### config.mk
export PLATFORM = ihp-sg13g2
export DESIGN_NAME = fp_scan_sequencer
export DESIGN_NICKNAME = d
export VERILOG_FILES = /design/src/rtl/fp_scan_sequencer.sv
export SDC_FILE = /design/constraint.sdc
export NUM_CORES = 1
export LEC_CHECK = 0
export CAP_MARGIN = 15
export CORE_MARGIN = 20
export CORE_UTILIZATION = 61
export DETAILED_ROUTE_END_ITERATION = 10
export DONT_BUFFER_PORTS = 1
export PLACE_DENSITY = 0.81
export SETUP_SLACK_MARGIN = 0.15
export SLEW_MARGIN = 25
export SYNTH_ARGS = -nofsm -noshare
export SYNTH_HDL_FRONTEND = slang
export SYNTH_SLANG_ARGS = --single-unit
### constraint.sdc
create_clock -name CLK -period 2.05 [get_ports CLK]
set_clock_uncertainty 0.1 [all_clocks]
set_input_delay 0.205 -clock CLK [delete_from_list [all_inputs] [get_ports CLK]]
set_output_delay 0.205 -clock CLK [all_outputs]
set_load 0.1 [all_outputs]
### src/rtl/fp_scan_sequencer.sv
// Front-panel LED matrix scan sequencer: blank gap + dwell per group, frame-coherent lamp snapshot.
// Optional PWM dimming of the column drive is enabled by defining FP_DIM_EN.
module fp_scan_sequencer #(
  parameter int unsigned DWELL = 1000,
  parameter int unsigned BLANK = 16
) (
  input  logic        CLK,
  input  logic        nRESET,
  input  logic [11:0] green,
  input  logic [11:0] red,
  input  logic [11:0] yellow,
  input  logic        lamp_test,
`ifdef FP_DIM_EN
  input  logic [2:0]  brightness,
`endif
  output logic [5:0]  grp_en,
  output logic [5:0]  pled,
  output logic        frame_start
);

  localparam int unsigned CNT_MAX = (DWELL > BLANK) ? DWELL : BLANK;
  localparam int unsigned CNT_W   = $clog2(CNT_MAX + 1);

  typedef enum logic {S_BLANK, S_DRIVE} state_t;

  state_t             r_state, w_state_nxt;
  logic [2:0]         r_group, w_group_nxt, w_grp_safe;
  logic [CNT_W-1:0]   r_cnt, w_cnt_nxt;
  logic [35:0]        r_snap, w_snap_nxt;
  logic               r_lt, w_lt_nxt;
  logic [5:0]         r_grp_en, w_grp_en_nxt;
  logic [5:0]         r_pled, w_pled_nxt;
  logic [5:0]         w_slice;
  logic               w_frame_edge;
`ifdef FP_DIM_EN
  logic [2:0]         r_bright, w_bright_nxt;
  logic [31:0]        w_on_len;
`endif

  // Next-state, snapshot and output pre-decode; outputs are registered from the next state
  always_comb begin
    w_grp_safe   = (r_group > 3'd5) ? 3'd0 : r_group;
    w_frame_edge = (r_state == S_BLANK) && (w_grp_safe == 3'd0) && (r_cnt == '0);
    w_state_nxt  = r_state;
    w_group_nxt  = w_grp_safe;
    w_cnt_nxt    = r_cnt + CNT_W'(1);
    w_snap_nxt   = r_snap;
    w_lt_nxt     = r_lt;
    w_grp_en_nxt = 6'd0;
    w_pled_nxt   = 6'd0;
    w_slice      = 6'd0;
`ifdef FP_DIM_EN
    w_bright_nxt = r_bright;
    w_on_len     = 32'd0;
`endif

    case (r_state)
      S_BLANK: begin
        if (r_cnt == CNT_W'(BLANK - 1)) begin
          w_state_nxt = S_DRIVE;
          w_cnt_nxt   = '0;
        end
      end
      S_DRIVE: begin
        if (r_cnt == CNT_W'(DWELL - 1)) begin
          w_state_nxt = S_BLANK;
          w_cnt_nxt   = '0;
          w_group_nxt = (w_grp_safe == 3'd5) ? 3'd0 : w_grp_safe + 3'd1;
        end
      end
      default: begin
        w_state_nxt = S_BLANK;
        w_cnt_nxt   = '0;
        w_group_nxt = 3'd0;
      end
    endcase

    if (w_frame_edge) begin
      w_snap_nxt   = {yellow, red, green};
      w_lt_nxt     = lamp_test;
`ifdef FP_DIM_EN
      w_bright_nxt = brightness;
`endif
    end

    // Slice uses the post-edge snapshot so a one-cycle blank still drives fresh data
    case (w_group_nxt)
      3'd0:    w_slice = w_snap_nxt[5:0];
      3'd1:    w_slice = w_snap_nxt[11:6];
      3'd2:    w_slice = w_snap_nxt[17:12];
      3'd3:    w_slice = w_snap_nxt[23:18];
      3'd4:    w_slice = w_snap_nxt[29:24];
      3'd5:    w_slice = w_snap_nxt[35:30];
      default: w_slice = 6'd0;
    endcase
    if (w_lt_nxt) w_slice = 6'h3F;

    if (w_state_nxt == S_DRIVE) begin
      w_grp_en_nxt = 6'(6'd1 << w_group_nxt);
      w_pled_nxt   = w_slice;
`ifdef FP_DIM_EN
      w_on_len     = ((32'(w_bright_nxt) + 32'd1) * 32'(DWELL)) >> 3;
      if (!(32'(w_cnt_nxt) < w_on_len)) w_pled_nxt = 6'd0;
`endif
    end
  end

  always_ff @(posedge CLK or negedge nRESET) begin
    if (!nRESET) begin
      r_state  <= S_BLANK;
      r_group  <= 3'd0;
      r_cnt    <= '0;
      r_snap   <= 36'd0;
      r_lt     <= 1'b0;
      r_grp_en <= 6'd0;
      r_pled   <= 6'd0;
`ifdef FP_DIM_EN
      r_bright <= 3'd0;
`endif
    end else begin
      r_state  <= w_state_nxt;
      r_group  <= w_group_nxt;
      r_cnt    <= w_cnt_nxt;
      r_snap   <= w_snap_nxt;
      r_lt     <= w_lt_nxt;
      r_grp_en <= w_grp_en_nxt;
      r_pled   <= w_pled_nxt;
`ifdef FP_DIM_EN
      r_bright <= w_bright_nxt;
`endif
    end
  end

  assign grp_en      = r_grp_en;
  assign pled        = r_pled;
  // Pulse marks the cycle whose closing edge takes the snapshot; held low while in reset
  assign frame_start = nRESET & w_frame_edge;

endmodule

### ihp-sg13g2_excerpts/config.mk
# Some lines of ihp-sg13g2/config.mk
# The design's config.mk overrides what is set with ?=.
export DONT_USE_CELLS += \
sg13g2_lgcp_1 \
sg13g2_sighold \
sg13g2_slgcp_1 \
sg13g2_dfrbp_2
export IO_PLACER_V ?= Metal2
export IO_PLACER_H ?= Metal3
export CORE_MARGIN ?= 17.5
export PLACE_DENSITY ?= 0.65
export MIN_ROUTING_LAYER    ?= Metal2
export MAX_ROUTING_LAYER    ?= Metal5
### ihp-sg13g2_excerpts/tech.lef
# Some lines of ihp-sg13g2/lef/sg13g2_tech.lef
LAYER Metal2
  TYPE ROUTING ;
  DIRECTION VERTICAL ;
  PITCH 0.48 ;
  WIDTH 0.20 ;
END Metal2
LAYER Metal3
  TYPE ROUTING ;
  DIRECTION HORIZONTAL ;
  PITCH 0.42 ;
  WIDTH 0.20 ;
END Metal3
LAYER Metal4
  TYPE ROUTING ;
  DIRECTION VERTICAL ;
  PITCH 0.48 ;
  WIDTH 0.20 ;
END Metal4
LAYER Metal5
  TYPE ROUTING ;
  DIRECTION HORIZONTAL ;
  PITCH 0.42 ;
  WIDTH 0.20 ;
END Metal5
# Some lines of ihp-sg13g2/lef/sg13g2_stdcell.lef
SITE CoreSite
  CLASS CORE ;
  SIZE 0.48 BY 3.78 ;
END CoreSite
### ihp-sg13g2_excerpts/setRC.tcl
# Some lines of ihp-sg13g2/setRC.tcl
# Resistance in kohm and capacitance in pF, per um of wire. Final timing uses extracted values instead.
set_layer_rc -layer Metal2 -resistance 2.53519E-03 -capacitance 1.69121E-04
set_layer_rc -layer Metal3 -resistance 1.54329E-03 -capacitance 1.82832E-04
set_layer_rc -layer Metal4 -resistance 6.31424E-04 -capacitance 1.66454E-04
set_layer_rc -layer Metal5 -resistance 6.84051E-04 -capacitance 8.57431E-05
set_wire_rc -signal -resistance 2.07259E-03 -capacitance 1.73072E-04
set_wire_rc -clock -resistance 2.48603E-03 -capacitance 1.44812E-04
### ihp-sg13g2_excerpts/cells.lib
/* Parts of the Liberty data used for synthesis and timing (excerpt, values as in the source).
   Cells: for some kinds of gate, the type with the most total area after synthesis of the first
   run. It also covers part of the worst setup path after layout of the first run. Some of that
   path's arcs have their delay table, with only the index points near the path's slews and loads.
   Further tables are examples, with their first few index points only. Other cells, attributes and
   tables are omitted. */
/* ihp-sg13g2/lib/sg13g2_stdcell_typ_1p20V_25C.lib */
library (sg13g2_stdcell_typ_1p20V_25C) {
  delay_model : table_lookup;
  capacitive_load_unit (1,pf);
  leakage_power_unit : "1pW";
  time_unit : "1ns";
  voltage_unit : "1V";
  input_threshold_pct_fall : 50;
  input_threshold_pct_rise : 50;
  nom_temperature : 25;
  nom_voltage : 1.2;
  output_threshold_pct_fall : 50;
  output_threshold_pct_rise : 50;
  slew_lower_threshold_pct_fall : 20;
  slew_lower_threshold_pct_rise : 20;
  slew_upper_threshold_pct_fall : 80;
  slew_upper_threshold_pct_rise : 80;
  operating_conditions (sg13g2_stdcell_typ_1p20V_25C) {
    process : 1;
    temperature : 25;
    voltage : 1.2;
  }
  lu_table_template (TIMING_DELAY_7x7ds1) {
    variable_1 : input_net_transition;
    variable_2 : total_output_net_capacitance;
  }
  power_lut_template (passive_POWER_7x1ds1) {
    variable_1 : input_transition_time;
  }
  cell (sg13g2_a21oi_1) {
    area : 9.072;
    cell_leakage_power : 114.477;
    pin (Y) {
      direction : "output";
      function : "!((A1*A2)+B1)";
      timing () {
        related_pin : "A2";
        timing_sense : negative_unate;
        timing_type : combinational;
        cell_fall (TIMING_DELAY_7x7ds1) {
          index_1 ("0.0186, 0.0966");
          index_2 ("0.001, 0.0234");
          values ( \
            "0.0437264, 0.138243", \
            "0.0725252, 0.175583" \
          );
        }
      }
    }
    pin (A1) {
      direction : "input";
      capacitance : 0.00301392;
    }
    pin (A2) {
      direction : "input";
      capacitance : 0.00304949;
    }
    pin (B1) {
      direction : "input";
      capacitance : 0.00287829;
    }
  }
  cell (sg13g2_and4_1) {
    area : 14.5152;
    pin (X) {
      direction : "output";
      function : "(A*B*C*D)";
      timing () {
        related_pin : "A";
        timing_sense : positive_unate;
        timing_type : combinational;
        cell_rise (TIMING_DELAY_7x7ds1) {
          index_1 ("0.0186, 0.0966");
          index_2 ("0.001, 0.0234");
          values ( \
            "0.113783, 0.19665", \
            "0.14386, 0.227413" \
          );
        }
      }
    }
    pin (A) {
      direction : "input";
      capacitance : 0.00236977;
    }
    pin (B) {
      direction : "input";
      capacitance : 0.00249579;
    }
    pin (C) {
      direction : "input";
      capacitance : 0.00249119;
    }
    pin (D) {
      direction : "input";
      capacitance : 0.00249915;
    }
  }
  cell (sg13g2_buf_2) {
    area : 9.072;
    pin (X) {
      direction : "output";
      function : "A";
      timing () {
        related_pin : "A";
        timing_sense : positive_unate;
        timing_type : combinational;
        cell_fall (TIMING_DELAY_7x7ds1) {
          index_1 ("0.0186, 0.0966, 0.174");
          index_2 ("0.001, 0.0468");
          values ( \
            "0.0610477, 0.122568", \
            "0.0973287, 0.160149", \
            "0.121182, 0.185907" \
          );
        }
      }
    }
    pin (A) {
      direction : "input";
      capacitance : 0.00261926;
    }
  }
  cell (sg13g2_buf_8) {
    area : 23.5872;
    cell_leakage_power : 692.69;
    pin (X) {
      direction : "output";
      function : "A";
    }
    pin (A) {
      direction : "input";
      capacitance : 0.00856578;
    }
  }
  cell (sg13g2_dfrbpq_1) {
    area : 48.9888;
    cell_leakage_power : 510.516;
    pin (Q) {
      direction : "output";
      function : "IQ";
      timing () {
        related_pin : "CLK";
        timing_sense : non_unate;
        timing_type : rising_edge;
        cell_rise (TIMING_DELAY_7x7ds1) {
          index_1 ("0.0186, 0.0966");
          index_2 ("0.0234, 0.039");
          values ( \
            "0.221556, 0.264872", \
            "0.259702, 0.303134" \
          );
        }
      }
    }
    pin (CLK) {
      direction : "input";
      capacitance : 0.00276968;
      internal_power () {
        rise_power (passive_POWER_7x1ds1) {
          index_1 ("0.0186, 0.0966");
          values ( \
            "0.0110468, 0.0106605" \
          );
        }
      }
    }
    pin (D) {
      direction : "input";
      capacitance : 0.00141962;
    }
    pin (RESET_B) {
      direction : "input";
      capacitance : 0.00508666;
    }
    ff (IQ,IQN) {
      clear : "RESET_B'";
      clocked_on : "CLK";
      next_state : "D";
    }
  }
  cell (sg13g2_mux2_1) {
    area : 18.144;
    cell_leakage_power : 246.339;
    pin (X) {
      direction : "output";
      function : "(!S*A0)+(S*A1)";
    }
    pin (A0) {
      direction : "input";
      capacitance : 0.00278055;
    }
    pin (A1) {
      direction : "input";
      capacitance : 0.00288461;
    }
    pin (S) {
      direction : "input";
      capacitance : 0.00505031;
    }
  }
  cell (sg13g2_nand2_1) {
    area : 7.2576;
    cell_leakage_power : 81.2456;
    pin (Y) {
      direction : "output";
      function : "!(A*B)";
    }
    pin (A) {
      direction : "input";
      capacitance : 0.00288593;
    }
    pin (B) {
      direction : "input";
      capacitance : 0.00297812;
    }
  }
  cell (sg13g2_o21ai_1) {
    area : 9.072;
    pin (Y) {
      direction : "output";
      function : "!((A1+A2)*B1)";
      timing () {
        related_pin : "A1";
        timing_sense : negative_unate;
        timing_type : combinational;
        cell_fall (TIMING_DELAY_7x7ds1) {
          index_1 ("0.174, 0.3294");
          index_2 ("0.001, 0.0234, 0.039");
          values ( \
            "0.089886, 0.206298, 0.274053", \
            "0.11147, 0.254549, 0.329951" \
          );
        }
      }
    }
    pin (A1) {
      direction : "input";
      capacitance : 0.00337155;
    }
    pin (A2) {
      direction : "input";
      capacitance : 0.0033406;
    }
    pin (B1) {
      direction : "input";
      capacitance : 0.00320963;
    }
  }
}
# After elaboration in Yosys (flattened, before gate mapping)
# Index checks and enable logic that the tools add are counted.
# word_totals
ff_bits	63
latchBits	0
mem_bits_rw	0
romBits	0
output_inout_bits	13
elab_cells	42
memories	0
# op_classes
n_addsub	2
n_mul	0
div	0
magnitude_cmp	1
eq_ne	8
shifts	1
n_mux	16
bitwise_logic	2
reduce_logical	5
# op_table
operator	n
2-to-1 mux 36 bit	1
case mux 6 bit (6 select lines)	1
2-to-1 mux 10 bit	2
case mux 10 bit (2 select lines)	1
2-to-1 mux 6 bit	3
2-to-1 mux 3 bit	4
adder 10 x 1 -> 10 bit (second input constant)	1
== test 10 bit (second input constant)	1
== test 10 x 4 -> 1 bit (second input constant)	1
logical NOT 10 bit	1
== test 3 bit (second input constant)	3
== test 3 x 2 -> 1 bit (second input constant)	2
logical NOT 3 bit	2
<< shifter 1 x 3 -> 6 bit (first input constant)	1
adder 3 x 1 -> 3 bit (second input constant)	1
== test 3 x 1 -> 1 bit (second input constant)	1
> comparator 3 bit (second input constant)	1
2-to-1 mux 1 bit	3
logical AND 1 bit	2
case mux 1 bit (2 select lines)	1
bitwise AND 1 bit	1
inverter 1 bit	1

# Longest topological paths before layout
# Gate-level depths: netlist of the first run.
# depth
ltp_word	10
depth_mapped	9

# Worst setup path before layout of the first run
# Ideal clock, no wire load.
# synth_timing
kind	reg-to-output
startpoint	register r_cnt[9]
endpoint	output frame_start
arrival_ps	1187
t_required_ps	1745
path_slack_ps	558
stages_incl_launch_ff	6
path_buffers	2
cell_sequence	dfrbpq_1 or4_1 nor4_2 buf_4 buf_4 and2_1
# synth_between
elab_chain_len	3
# synth_rtl
element	line	text
start: declaration	28	logic [CNT_W-1:0] r_cnt, w_cnt_nxt;
start signal: assignment	123	r_cnt <= w_cnt_nxt;
logical NOT 10 bit	43	w_frame_edge = (r_state == S_BLANK) && (w_grp_safe == 3'd0) && (r_cnt == '0);
logical AND 1 bit	43	
bitwise AND 1 bit	137	assign frame_start = nRESET & w_frame_edge;
end: declaration	18	output logic frame_start
# Every way passes these cells.

# Worst setup path after layout of the first run
# layout_timing
startpoint	register r_cnt[5]
endpoint	register r_pled[3], in the netlist pled[3]
# layout_between
elab_chain_len	7
elab_cells_between_ends	20
classes_between	7 x eq/ne; 10 x mux; 3 x reduce/logical
# layout_rtl
element	line	text
== test 10 bit	65	if (r_cnt == CNT_W'(DWELL - 1)) begin
2-to-1 mux 3 bit	65	
2-to-1 mux 3 bit	57	case (r_state)
== test 3 bit (tied with other cells)	87	case (w_group_nxt)
case mux 6 bit (6 select lines)	87	
2-to-1 mux 6 bit	96	if (w_lt_nxt) w_slice = 6'h3F;
2-to-1 mux 6 bit *	98	if (w_state_nxt == S_DRIVE) begin
via w_pled_nxt[3]	32	logic [5:0] r_pled, w_pled_nxt;
end signal: assignment	127	r_pled <= w_pled_nxt;
end: declaration	32	
# The timed path passes the listed nets; every way through them passes the cells marked *.

# Use of the excerpt's cells after synthesis of the first run
# synth_cell_usage
cell_type	n	area_um2
dfrbpq_1	63	3086.3
mux2_1	42	762.0
nand2_1	28	203.2
a21oi_1	13	117.9
buf_8	5	117.9
and4_1	6	87.1
o21ai_1	8	72.6
buf_2	2	18.1
types not in the excerpt (25)	86	947.0
all cells	253	5412.2

# Worst setup path after layout of the first run, arc by arc
# With extracted wires. A load is pins plus wire; the timer also models wire resistance, so a delay can differ from the table's value at that load.
# layout_path_start
kind	reg-to-reg
launch_clk_at_ns	0.3318
# layout_arcs
cell_type	arc	edge_in_out	input_wire_delay_ns	input_transition_ns	fanout	load_pF	arc_delay_ns
dfrbpq_1	CLK->Q	rise->rise	0.0000	0.0316	6	0.0257	0.2341
and4_1	B->X	rise->rise	0.0000	0.1100	3	0.0108	0.1977
and4_2	B->X	rise->rise	0.0000	0.0672	7	0.0304	0.2388
buf_1	A->X	rise->rise	0.0001	0.0954	6	0.0295	0.1656
xnor2_1	B->Y	rise->rise	0.0002	0.1260	3	0.0230	0.2266
o21ai_1	A1->Y	rise->fall	0.0002	0.2180	1	0.0065	0.1264
buf_2	A->X	fall->fall	0.0001	0.0776	5	0.0304	0.1281
nand2_1	B->Y	fall->rise	0.0008	0.0595	1	0.0060	0.0561
and4_1	A->X	rise->rise	0.0001	0.0438	1	0.0042	0.1354
a21oi_1	A2->Y	rise->fall	0.0000	0.0427	1	0.0064	0.0760
# layout_path_end
arrival_ns	1.9183
t_required_ns	2.1503
path_slack_ns	0.2320

==> results.json, run 1 <==
{
  "status": "complete, but fails checks",
  "violations": "max-fanout violations",
  "place_ws_ns": 0.224,
  "drt_wl_total_mm": 10.0,
  "placementRows": 24,
  "yosysMostFrequentCell": "dfrbpq_1",
  "grtUsagemetal2_pct": 21.9,
  "ir_drop_v": 0.00430,
  "antenna_found_initial": 0,
  "seq_area_frac_synth_pct": 57.0,
  "ant_nets": 0,
  "initial_utilization_pct": 63.7,
  "required_ns": 2.15,
  "finalSetupViolCount": 0,
  "busiest_layer": "Metal2",
  "root_buffer": "buf_4",
  "syn_area_sq_um": 5410,
  "multi_input_area_sq_um": 2120,
  "criticalPathCategory": "reg2reg",
  "cts_max_path_buffers": 2,
  "timing.final.crit_share_pct": 88.7,
  "path_cells": "and4_1 > and4_2 > buf_1 > xnor2_1 > o21ai_1 > buf_2 > nand2_1 > and4_1 > a21oi_1",
  "max_stage_delay_ns": 0.24,
  "numClockSinks": 63,
  "firstDrtPassIters": 4,
  "ff_latch_area_sq_um": 3090,
  "synth_top_area_share_pct": 57.0,
  "grt_pass1_wl_mm": 15.4,
  "synth_ff_type": "dfrbpq_1",
  "slew_headroom_pct": 83.0,
  "finalHoldViolations": 0,
  "grt_pass1_vias": 2214,
  "yosys-top-cells-count": "dfrbpq_1, mux2_1, nand2_1",
  "num_io_pins": 52,
  "via_per_inst": 6.89,
  "dp_hpwl_mm": 6.35,
  "cap_violations": 0,
  "end_kind": "flop",
  "synth_cells": 253,
  "critPathLaunchType": "flop",
  "grtUsageTotal_pct": 8.06,
  "grt_setup_unrepaired": "no",
  "holdWs_ns": 0.196,
  "gp_congestion": 0.506,
  "avgRoutedWirePerCell_microns": 31.7,
  "synth_seq_cells": 63,
  "synth_cell_type_count": 33,
  "syn_nets": 292,
  "syn2layout_area_growth_pct": 19.6,
  "worst_pin_slew_ns": 0.427,
  "clkTransAtPathRegs_ns": 0.03,
  "crit_family": "simple AND/OR/NAND/NOR gates",
  "drv_fanout": 2,
  "die_area_sq_um": 18000,
  "nNetsFinal": 356,
  "fin_ws_ns": 0.232,
  "io_buffers": 0,
  "grt_use_metal3_pct": 11.7,
  "h-tree-depth": 4,
  "cp_max_fo": 7,
  "fin_tns_setup_ns": 0,
  "power_density_nw_per_um2": 420,
  "fin_cells": 316,
  "vias": 2177,
  "drc_errors": 0,
  "chipHeight_microns": 134,
  "drive_gt1_share_pct": 10.1,
  "path_buf_inv": 2,
  "nFillCells": 314,
  "grtUsagemetal4_pct": 0,
  "synthTopCellsByArea": "dfrbpq_1, mux2_1, nand2_1",
  "grt_overflow": 0,
  "power_leakage_nw": 186,
  "cts_inserted_buffers": 17,
  "post-place-cells": 256,
  "min_path_type": "reg2reg",
  "diodes": 0,
  "dr.first_iter.drc_count": 166,
  "fp.dieW_microns": 134,
  "crit_arrival_ns": 1.92,
  "synth_area_leader_cell": "dfrbpq_1",
  "core_area_sq_um": 8490,
  "avgSynthCellArea_sq_um": 21.4,
  "cts_tree": "done",
  "final_max_slew_viol_count": 0,
  "clk_latency_ns": 0.33,
  "timing.fmax_ghz": 0.550,
  "synth_warnings": 1,
  "fin_crit_ns": 1.82,
  "taps": 0,
  "total_power_w": 0.00272,
  "critical_path.slowest_cell": "and4_2",
  "grt_max_degree": 65,
  "crit_top_cell": "and4_1"
}
-- worst register-to-register path, stage by stage, from the launching register on --
cell and delay [ns]:
dfrbpq_1 0.23, and4_1 0.20, and4_2 0.24, buf_1 0.17, xnor2_1 0.23, o21ai_1 0.13
buf_2 0.13, nand2_1 0.06, and4_1 0.14, a21oi_1 0.08
-- cells by family (layout without fill, tap and decap cells) --
family          count (synthesis)  count (layout)  share of synthesized area [%]
xor+xnor                        9               9                           2.41
mux                            43              43                           14.4
flops                          63              63                           57.0
compound gates                 39              39                           7.88
simple gates                   83              83                           14.4
buf+inv                        16              79                           3.86
-- report_power, final --
group / internal (W) / total [W] / switching, W
combinational: 0.0000683 / 0.000110 / 0.0000421
sequential: 0.00166 / 0.00169 / 0.0000310
clock: 0.000588 / 0.000920 / 0.000332
total: 0.00232 / 0.00272 / 0.000405
-- routing by layer --
| metal | vias up | wire [microns] |
|---|---|---|
| Metal5 | - | 0 |
| Metal4 | 0 | 473 |
| Metal3 | 96 | 4070 |
| Metal2 | 997 | 5460 |
| Metal1 | 1084 | - |
-- through the flow --
step | utilization, % | instance area [sq um]
after detailed placement | 63.4 | 5390
after floorplan | - | 5410
after CTS | 75.4 | 6400
final | 76.3 | 6480
after global placement | 63.4 | 5390
after global routing | 76.3 | 6480
-- final timing paths --
path | from | endpoint | slack (ns) | cells after the start
setup / recovery | r_cnt[5] | pled[3] | 0.23 | 9
hold / removal | r_cnt[2] | r_cnt[2] | 0.20 | 1
setup reg to reg | r_cnt[5] | pled[3] | 0.23 | 9
hold reg to reg | r_cnt[2] | r_cnt[2] | 0.20 | 1
max in group asynchronous | nRESET | grp_en[0] | 1.34 | 2
min in group asynchronous | nRESET | r_snap[21] | 0.46 | 2
-- sequential cells by signal (all words and copies together) (netlist names) --
signal   cells
r_snap      36
r_cnt       10
r_state      1
r_lt         1
pled         6
grp_en       6
r_group      3
-- final cells by class --
type / count / area share [%]
sequential: 63 / 47.7
multi-input combinational: 174 / 32.7
timing repair buffer: 57 / 13.1
clock buffer: 17 / 6.05
inverter: 4 / 0.336
clock inverter: 1 / 0.0841
-- layout by cell type, fill, tap and decap left out, types with 7 or more instances in the layout --
cell type / netlist / final
mux2_1: 42 / 42
nand2_1: 28 / 28
buf_1: 3 / 12
nor2b_1: 7 / 7
buf_8: 5 / 19
dlygate4sd3_1: 0 / 38
nor2_1: 11 / 11
o21ai_1: 8 / 8
a221oi_1: 7 / 7
a21oi_1: 13 / 13
a21o_1: 8 / 8
dfrbpq_1: 63 / 63
-- repair_timing --
item                                    CTS  global route
resized for setup                         0             2
endpoints found under the setup margin    1             5
pin swaps                                 1             1
hold endpoints to repair                100            63
hold buffers                             37             2
setup buffers                             2             1
No activity file was read; power rests on OpenSTA's default activity.
==> inputs of run 2 (changes only) <==
CORE_UTILIZATION = 55   (was 61)
PLACE_DENSITY = 0.74   (was 0.81)
==> run 2 against run 1 <==
Effect of this change:
- the flow still finishes with violations (max-fanout violations)
- maximum frequency is 2.5% higher
- clock power is essentially flat
- hold slack worse by 0.010 ns
- via count down 5.2%
- cell count decreased by 0.95%
- combinational power hardly changed
- die area increased by 7.6%
- register-to-register slack improved by 0.04 ns
- sequential power about the same
- first-iteration DRC count is 7.8% lower
- sequential cell count unchanged
- highest routed layer unchanged
- cell area down 0.76%
==> results.json, run 2 (synthesis gave the netlist of run 1 again) <==
{
  "violations": "max-fanout violations",
  "grt_setup_unrepaired": "no",
  "fin_crit_ns": 1.77,
  "drc_errors": 0,
  "placementRows": 25,
  "crit_arrival_ns": 1.47,
  "routed-wl-metal3_mm": 4.39,
  "numClockSinks": 63,
  "largest_register_ffs": 36,
  "required_ns": 1.75,
  "fin_tns_setup_ns": 0,
  "place_ws_ns": 0.278,
  "final_max_slew_viol_count": 0,
  "final_cell_mix": "dfrbpq_1, mux2_1, dlygate4sd3_1",
  "nNetsFinal": 353,
  "cp_max_fo": 7,
  "status": "complete, but fails checks",
  "gp_congestion": 0.496,
  "holdWs_ns": 0.186,
  "antenna_found_initial": 0,
  "finalSetupViolCount": 0,
  "critPathLaunchType": "flop",
  "num_io_pins": 52,
  "clkTransAtPathRegs_ns": 0.03,
  "grt_pass1_vias": 2191,
  "h-tree-depth": 4,
  "via_per_inst": 6.59,
  "min_path_type": "in2reg",
  "initial_utilization_pct": 57.9,
  "drive_gt1_share_pct": 9.27,
  "grtUsageTotal_pct": 6.85,
  "ant_nets": 0,
  "wl_metal2_mm": 5.08,
  "drt_wl_total_mm": 9.60,
  "avgRoutedWirePerCell_microns": 30.7,
  "firstDrtPassIters": 4,
  "core_area_sq_um": 9340,
  "ir_drop_v": 0.00451,
  "power_leakage_nw": 240,
  "metal4_length_microns": 140,
  "grt_max_degree": 65,
  "timing.fmax_ghz": 0.564,
  "dp_hpwl_mm": 6.47,
  "criticalPathCategory": "reg2out",
  "vias": 2064,
  "final_common_cell": "dfrbpq_1",
  "finalHoldViolations": 0,
  "taps": 0,
  "end_kind": "output pin",
  "critical_path.slowest_cell": "or4_1",
  "fp.dieW_microns": 139,
  "cap_violations": 0,
  "regMostFlops": "r_snap",
  "path_cells": "or4_1 > nor4_2 > buf_4 > buf_2 > and2_1 > buf_8",
  "cts_max_path_buffers": 2,
  "top_regs": "r_snap x36, r_cnt x10",
  "chipHeight_microns": 139,
  "max_stage_delay_ns": 0.23,
  "grt_pass1_wl_mm": 14.5,
  "die_area_sq_um": 19400,
  "worst_pin_slew_ns": 0.428,
  "cts_tree": "done",
  "syn2layout_area_growth_pct": 18.7,
  "cts_inserted_buffers": 17,
  "root_buffer": "buf_4",
  "diodes": 0,
  "nFillCells": 386,
  "timing.final.crit_share_pct": 86.5,
  "drv_fanout": 2,
  "clk_latency_ns": 0.33,
  "top_layer_used": "Metal4",
  "slew_headroom_pct": 82.9,
  "dr.first_iter.drc_count": 153,
  "power_density_nw_per_um2": 422,
  "fin_ws_ns": 0.277,
  "grt_overflow": 0,
  "io_buffers": 0
}
[run 2: cell type report]
cell class,count,area (sq um),area share [%]
Multi-Input combinational cell,174,2120,32.9
Sequential cell,63,3090,48.1
Inverter,4,21.8,0.339
Clock inverter,1,5.44,0.0847
Timing Repair Buffer,54,802,12.5
Clock buffer,17,392,6.10
[run 2: critical path, delay by kind of cell, from the launching register on]
family	cells	cell delay, ns
buf+inv	3	0.40
flops	1	0.20
simple gates	3	0.54
[run 2: repair_timing]
action / in CTS / in global routing
endpoints found under the setup margin: 1 / 1
gates resized for setup: 2 / 3
setup buffers: 0 / 1
hold buffers: 37 / 2
endpoints found under the hold margin: 100 / 63
[run 2: report_power, final]
group          switching [W]  internal [W]
sequential         0.0000304       0.00166
clock               0.000329      0.000588
combinational      0.0000398     0.0000683
[run 2: through the flow]
step / std cells / area, sq um / util, % / power (W)
floorplan: 253 / 5410 / - / 0.00174
global placement: 255 / 5340 / 57.1 / 0.00174
detailed placement: 255 / 5340 / 57.1 / 0.00175
CTS: 310 / 6340 / 67.9 / 0.00271
global route: 313 / 6430 / 68.8 / 0.00279
finish: 313 / 6430 / 68.8 / 0.00271
[run 2: layer usage]
metal,GRT usage [%],vias up
Metal2,17.1,974
Metal4,0,0
Metal5,0,-
Metal3,11.1,23
Metal1,-,1067
[run 2: final timing paths]
check / end / from / slack (ns) / cells after the start
max in group asynchronous: grp_en[3] / nRESET / 1.34 / 2
worst min register to register: r_cnt[0] / r_cnt[0] / 0.20 / 1
min in group asynchronous: grp_en[1] / nRESET / 0.48 / 2
worst max-delay path: frame_start / r_cnt[9] / 0.28 / 6
worst max register to register: pled[2] / r_cnt[9] / 0.28 / 8
worst min-delay path: pled[2] / green[2] / 0.19 / 5
==> inputs of run 3 (changes only) <==
CORE_UTILIZATION = 61   (was 55)
PLACE_DENSITY = 0.81   (was 0.74)
SETUP_SLACK_MARGIN = 0.3   (was 0.15)
==> run 3 against run 2 <==
Effect of this change:
- the run still ends with max-fanout violations unresolved
- sequential cell count did not move
- clock power rose by 1%
- critical path type is now reg2reg
- largest cell class unchanged
- register-to-register slack improved by 0.07 ns
- utilization rose by 8.8 points
- global-route usage rose by 1.3 points
- maximum frequency rose by 4.2%
- combinational power rose by 4%
- hold slack got worse by 0.018 ns
- sequential share of layout area fell by 1.0 points
==> results.json, run 3 (synthesis gave the netlist of run 1 again) <==
{
  "root_buffer": "buf_4",
  "h-tree-depth": 4,
  "final_common_cell": "dfrbpq_1",
  "diodes": 0,
  "cap_violations": 0,
  "seqPwrFrac_pct": 61.9,
  "p_clk_share_pct": 34.0,
  "drc_errors": 0,
  "crit_arrival_ns": 1.80,
  "critPathLaunchType": "flop",
  "internal-power_w": 0.00232,
  "clkTransAtPathRegs_ns": 0.03,
  "cp_max_fo": 8,
  "worst_pin_slew_ns": 0.427,
  "end_kind": "flop",
  "clk_latency_ns": 0.34,
  "slew_headroom_pct": 83.0,
  "grt_pass1_wl_mm": 15.5,
  "gp_congestion": 0.506,
  "num_io_pins": 52,
  "metal4_length_microns": 288,
  "path_buf_inv": 2,
  "fin_area_sq_um": 6590,
  "nFillCells": 296,
  "grt_overflow": 0,
  "routed-wl-metal3_mm": 4.25,
  "swShare_pct": 15.2,
  "regMostFlops": "r_snap",
  "cts_max_path_buffers": 2,
  "cp.depth": 8,
  "power_density_nw_per_um2": 415,
  "wl_metal2_mm": 5.75,
  "min_path_type": "reg2reg",
  "status": "complete, but fails checks",
  "grt_pass1_vias": 2211,
  "vias": 2201,
  "path_cells": "or4_1 > nor4_2 > buf_2 > buf_8 > mux2_2 > a21o_1 > a221oi_1 > a21oi_1",
  "avgRoutedWirePerCell_microns": 31.4,
  "violations": "max-fanout violations",
  "top_layer_used": "Metal4",
  "antenna_found_initial": 0,
  "drt_wl_total_mm": 10.3,
  "fin_tns_setup_ns": 0,
  "cts_inserted_buffers": 17,
  "placed_cell_area_sq_um": 5390,
  "grt_setup_unrepaired": "yes",
  "firstDrtPassIters": 5,
  "nNetsFinal": 367,
  "power_frac_comb_pct": 4.1,
  "drive_gt1_share_pct": 13.8,
  "largest_register_ffs": 36,
  "top_regs": "r_snap x36, r_cnt x10",
  "final_cell_mix": "dfrbpq_1, mux2_1, dlygate4sd3_1",
  "via_per_inst": 6.73,
  "required_ns": 2.15,
  "die_area_sq_um": 18000,
  "cts_tree": "done",
  "drv_fanout": 2,
  "placementRows": 24,
  "core_area_sq_um": 8490,
  "multi_input_area_sq_um": 2120,
  "max_stage_delay_ns": 0.23,
  "timing.final.crit_share_pct": 83.0,
  "taps": 0,
  "fp.dieW_microns": 134,
  "timing.fmax_ghz": 0.588,
  "io_buffers": 0,
  "dr.first_iter.drc_count": 139,
  "numClockSinks": 63,
  "ir_drop_v": 0.00430,
  "chipHeight_microns": 134,
  "ff_latch_area_sq_um": 3100,
  "initial_utilization_pct": 63.7,
  "final_max_slew_viol_count": 0,
  "criticalPathCategory": "reg2reg",
  "grtUsageTotal_pct": 8.18,
  "grt_max_degree": 65,
  "finalHoldViolations": 0,
  "critical_path.slowest_cell": "or4_1",
  "min_path_cells": 1,
  "dp_hpwl_mm": 6.35,
  "ant_nets": 0,
  "syn2layout_area_growth_pct": 21.7,
  "rr_worst_depth": 8,
  "fin_crit_ns": 1.70,
  "crit_family": "simple AND/OR/NAND/NOR gates",
  "finalSetupViolCount": 0,
  "power_leakage_nw": 183,
  "p_sw_w": 0.000416
}
==> run 3: cell count changes in the layout (fill, tap and decap cells not counted), sizes merged <==
cell,before,now
buf,33,47
==> run 3: path summary, 6_finish.rpt <==
path / endpoint / startpoint / slack, ns
min in group asynchronous: r_snap[21] / nRESET / 0.46
max: pled[4] / r_state / 0.35
max reg2reg: pled[4] / r_state / 0.35
min reg2reg: r_cnt[0] / r_cnt[0] / 0.17
min: r_cnt[0] / r_cnt[0] / 0.17
max in group asynchronous: grp_en[0] / nRESET / 1.34
==> run 3: layer usage <==
layer,vias to the layer above,GRT usage (%)
Metal4,0,0
Metal2,1038,22.5
Metal5,-,0
Metal1,1105,-
Metal3,58,11.6
==> run 3: stage by stage <==
| stage | power [W] | hold slack (ns) | setup slack (ns) | cells | utilization, % |
|---|---|---|---|---|---|
| 2_1_floorplan | 0.00174 | 0.167 | 0.558 | 253 | - |
| 3_3_place_gp | 0.00175 | 0.180 | 0.321 | 256 | 63.4 |
| 3_5_place_dp | 0.00175 | 0.186 | 0.224 | 256 | 63.4 |
| 4_1_cts | 0.00270 | -0.116 | 0.316 | 314 | 75.5 |
| 5_1_grt | 0.00281 | 0.179 | 0.284 | 327 | 77.6 |
| 6_report | 0.00273 | 0.168 | 0.349 | 327 | 77.6 |
==> run 3: power groups by stage <==
stage	Clock, W	Sequential, W	Combinational (W)
final	0.000930	0.00169	0.000112
after global placement	0	0.00170	0.0000425
after CTS	0.000926	0.00169	0.0000888
after detailed placement	0	0.00170	0.0000427
after floorplan	0	0.00170	0.0000351
after global routing	0.000995	0.00169	0.000120
==> run 3: final cells by class <==
class,count,area share (%)
multi-input combinational,174,32.3
timing repair buffer,68,14.4
clock buffer,17,5.95
sequential,63,47.0
clock inverter,1,0.0826
inverter,4,0.330
==> run 3: what timing repair did <==
item / CTS / global route
setup buffers: 3 / 11
hold buffers: 37 / 2
gates resized for setup: 2 / 13
setup endpoints to repair: 7 / 7
pin swaps: 3 / 6
endpoints found under the hold margin: 100 / 63
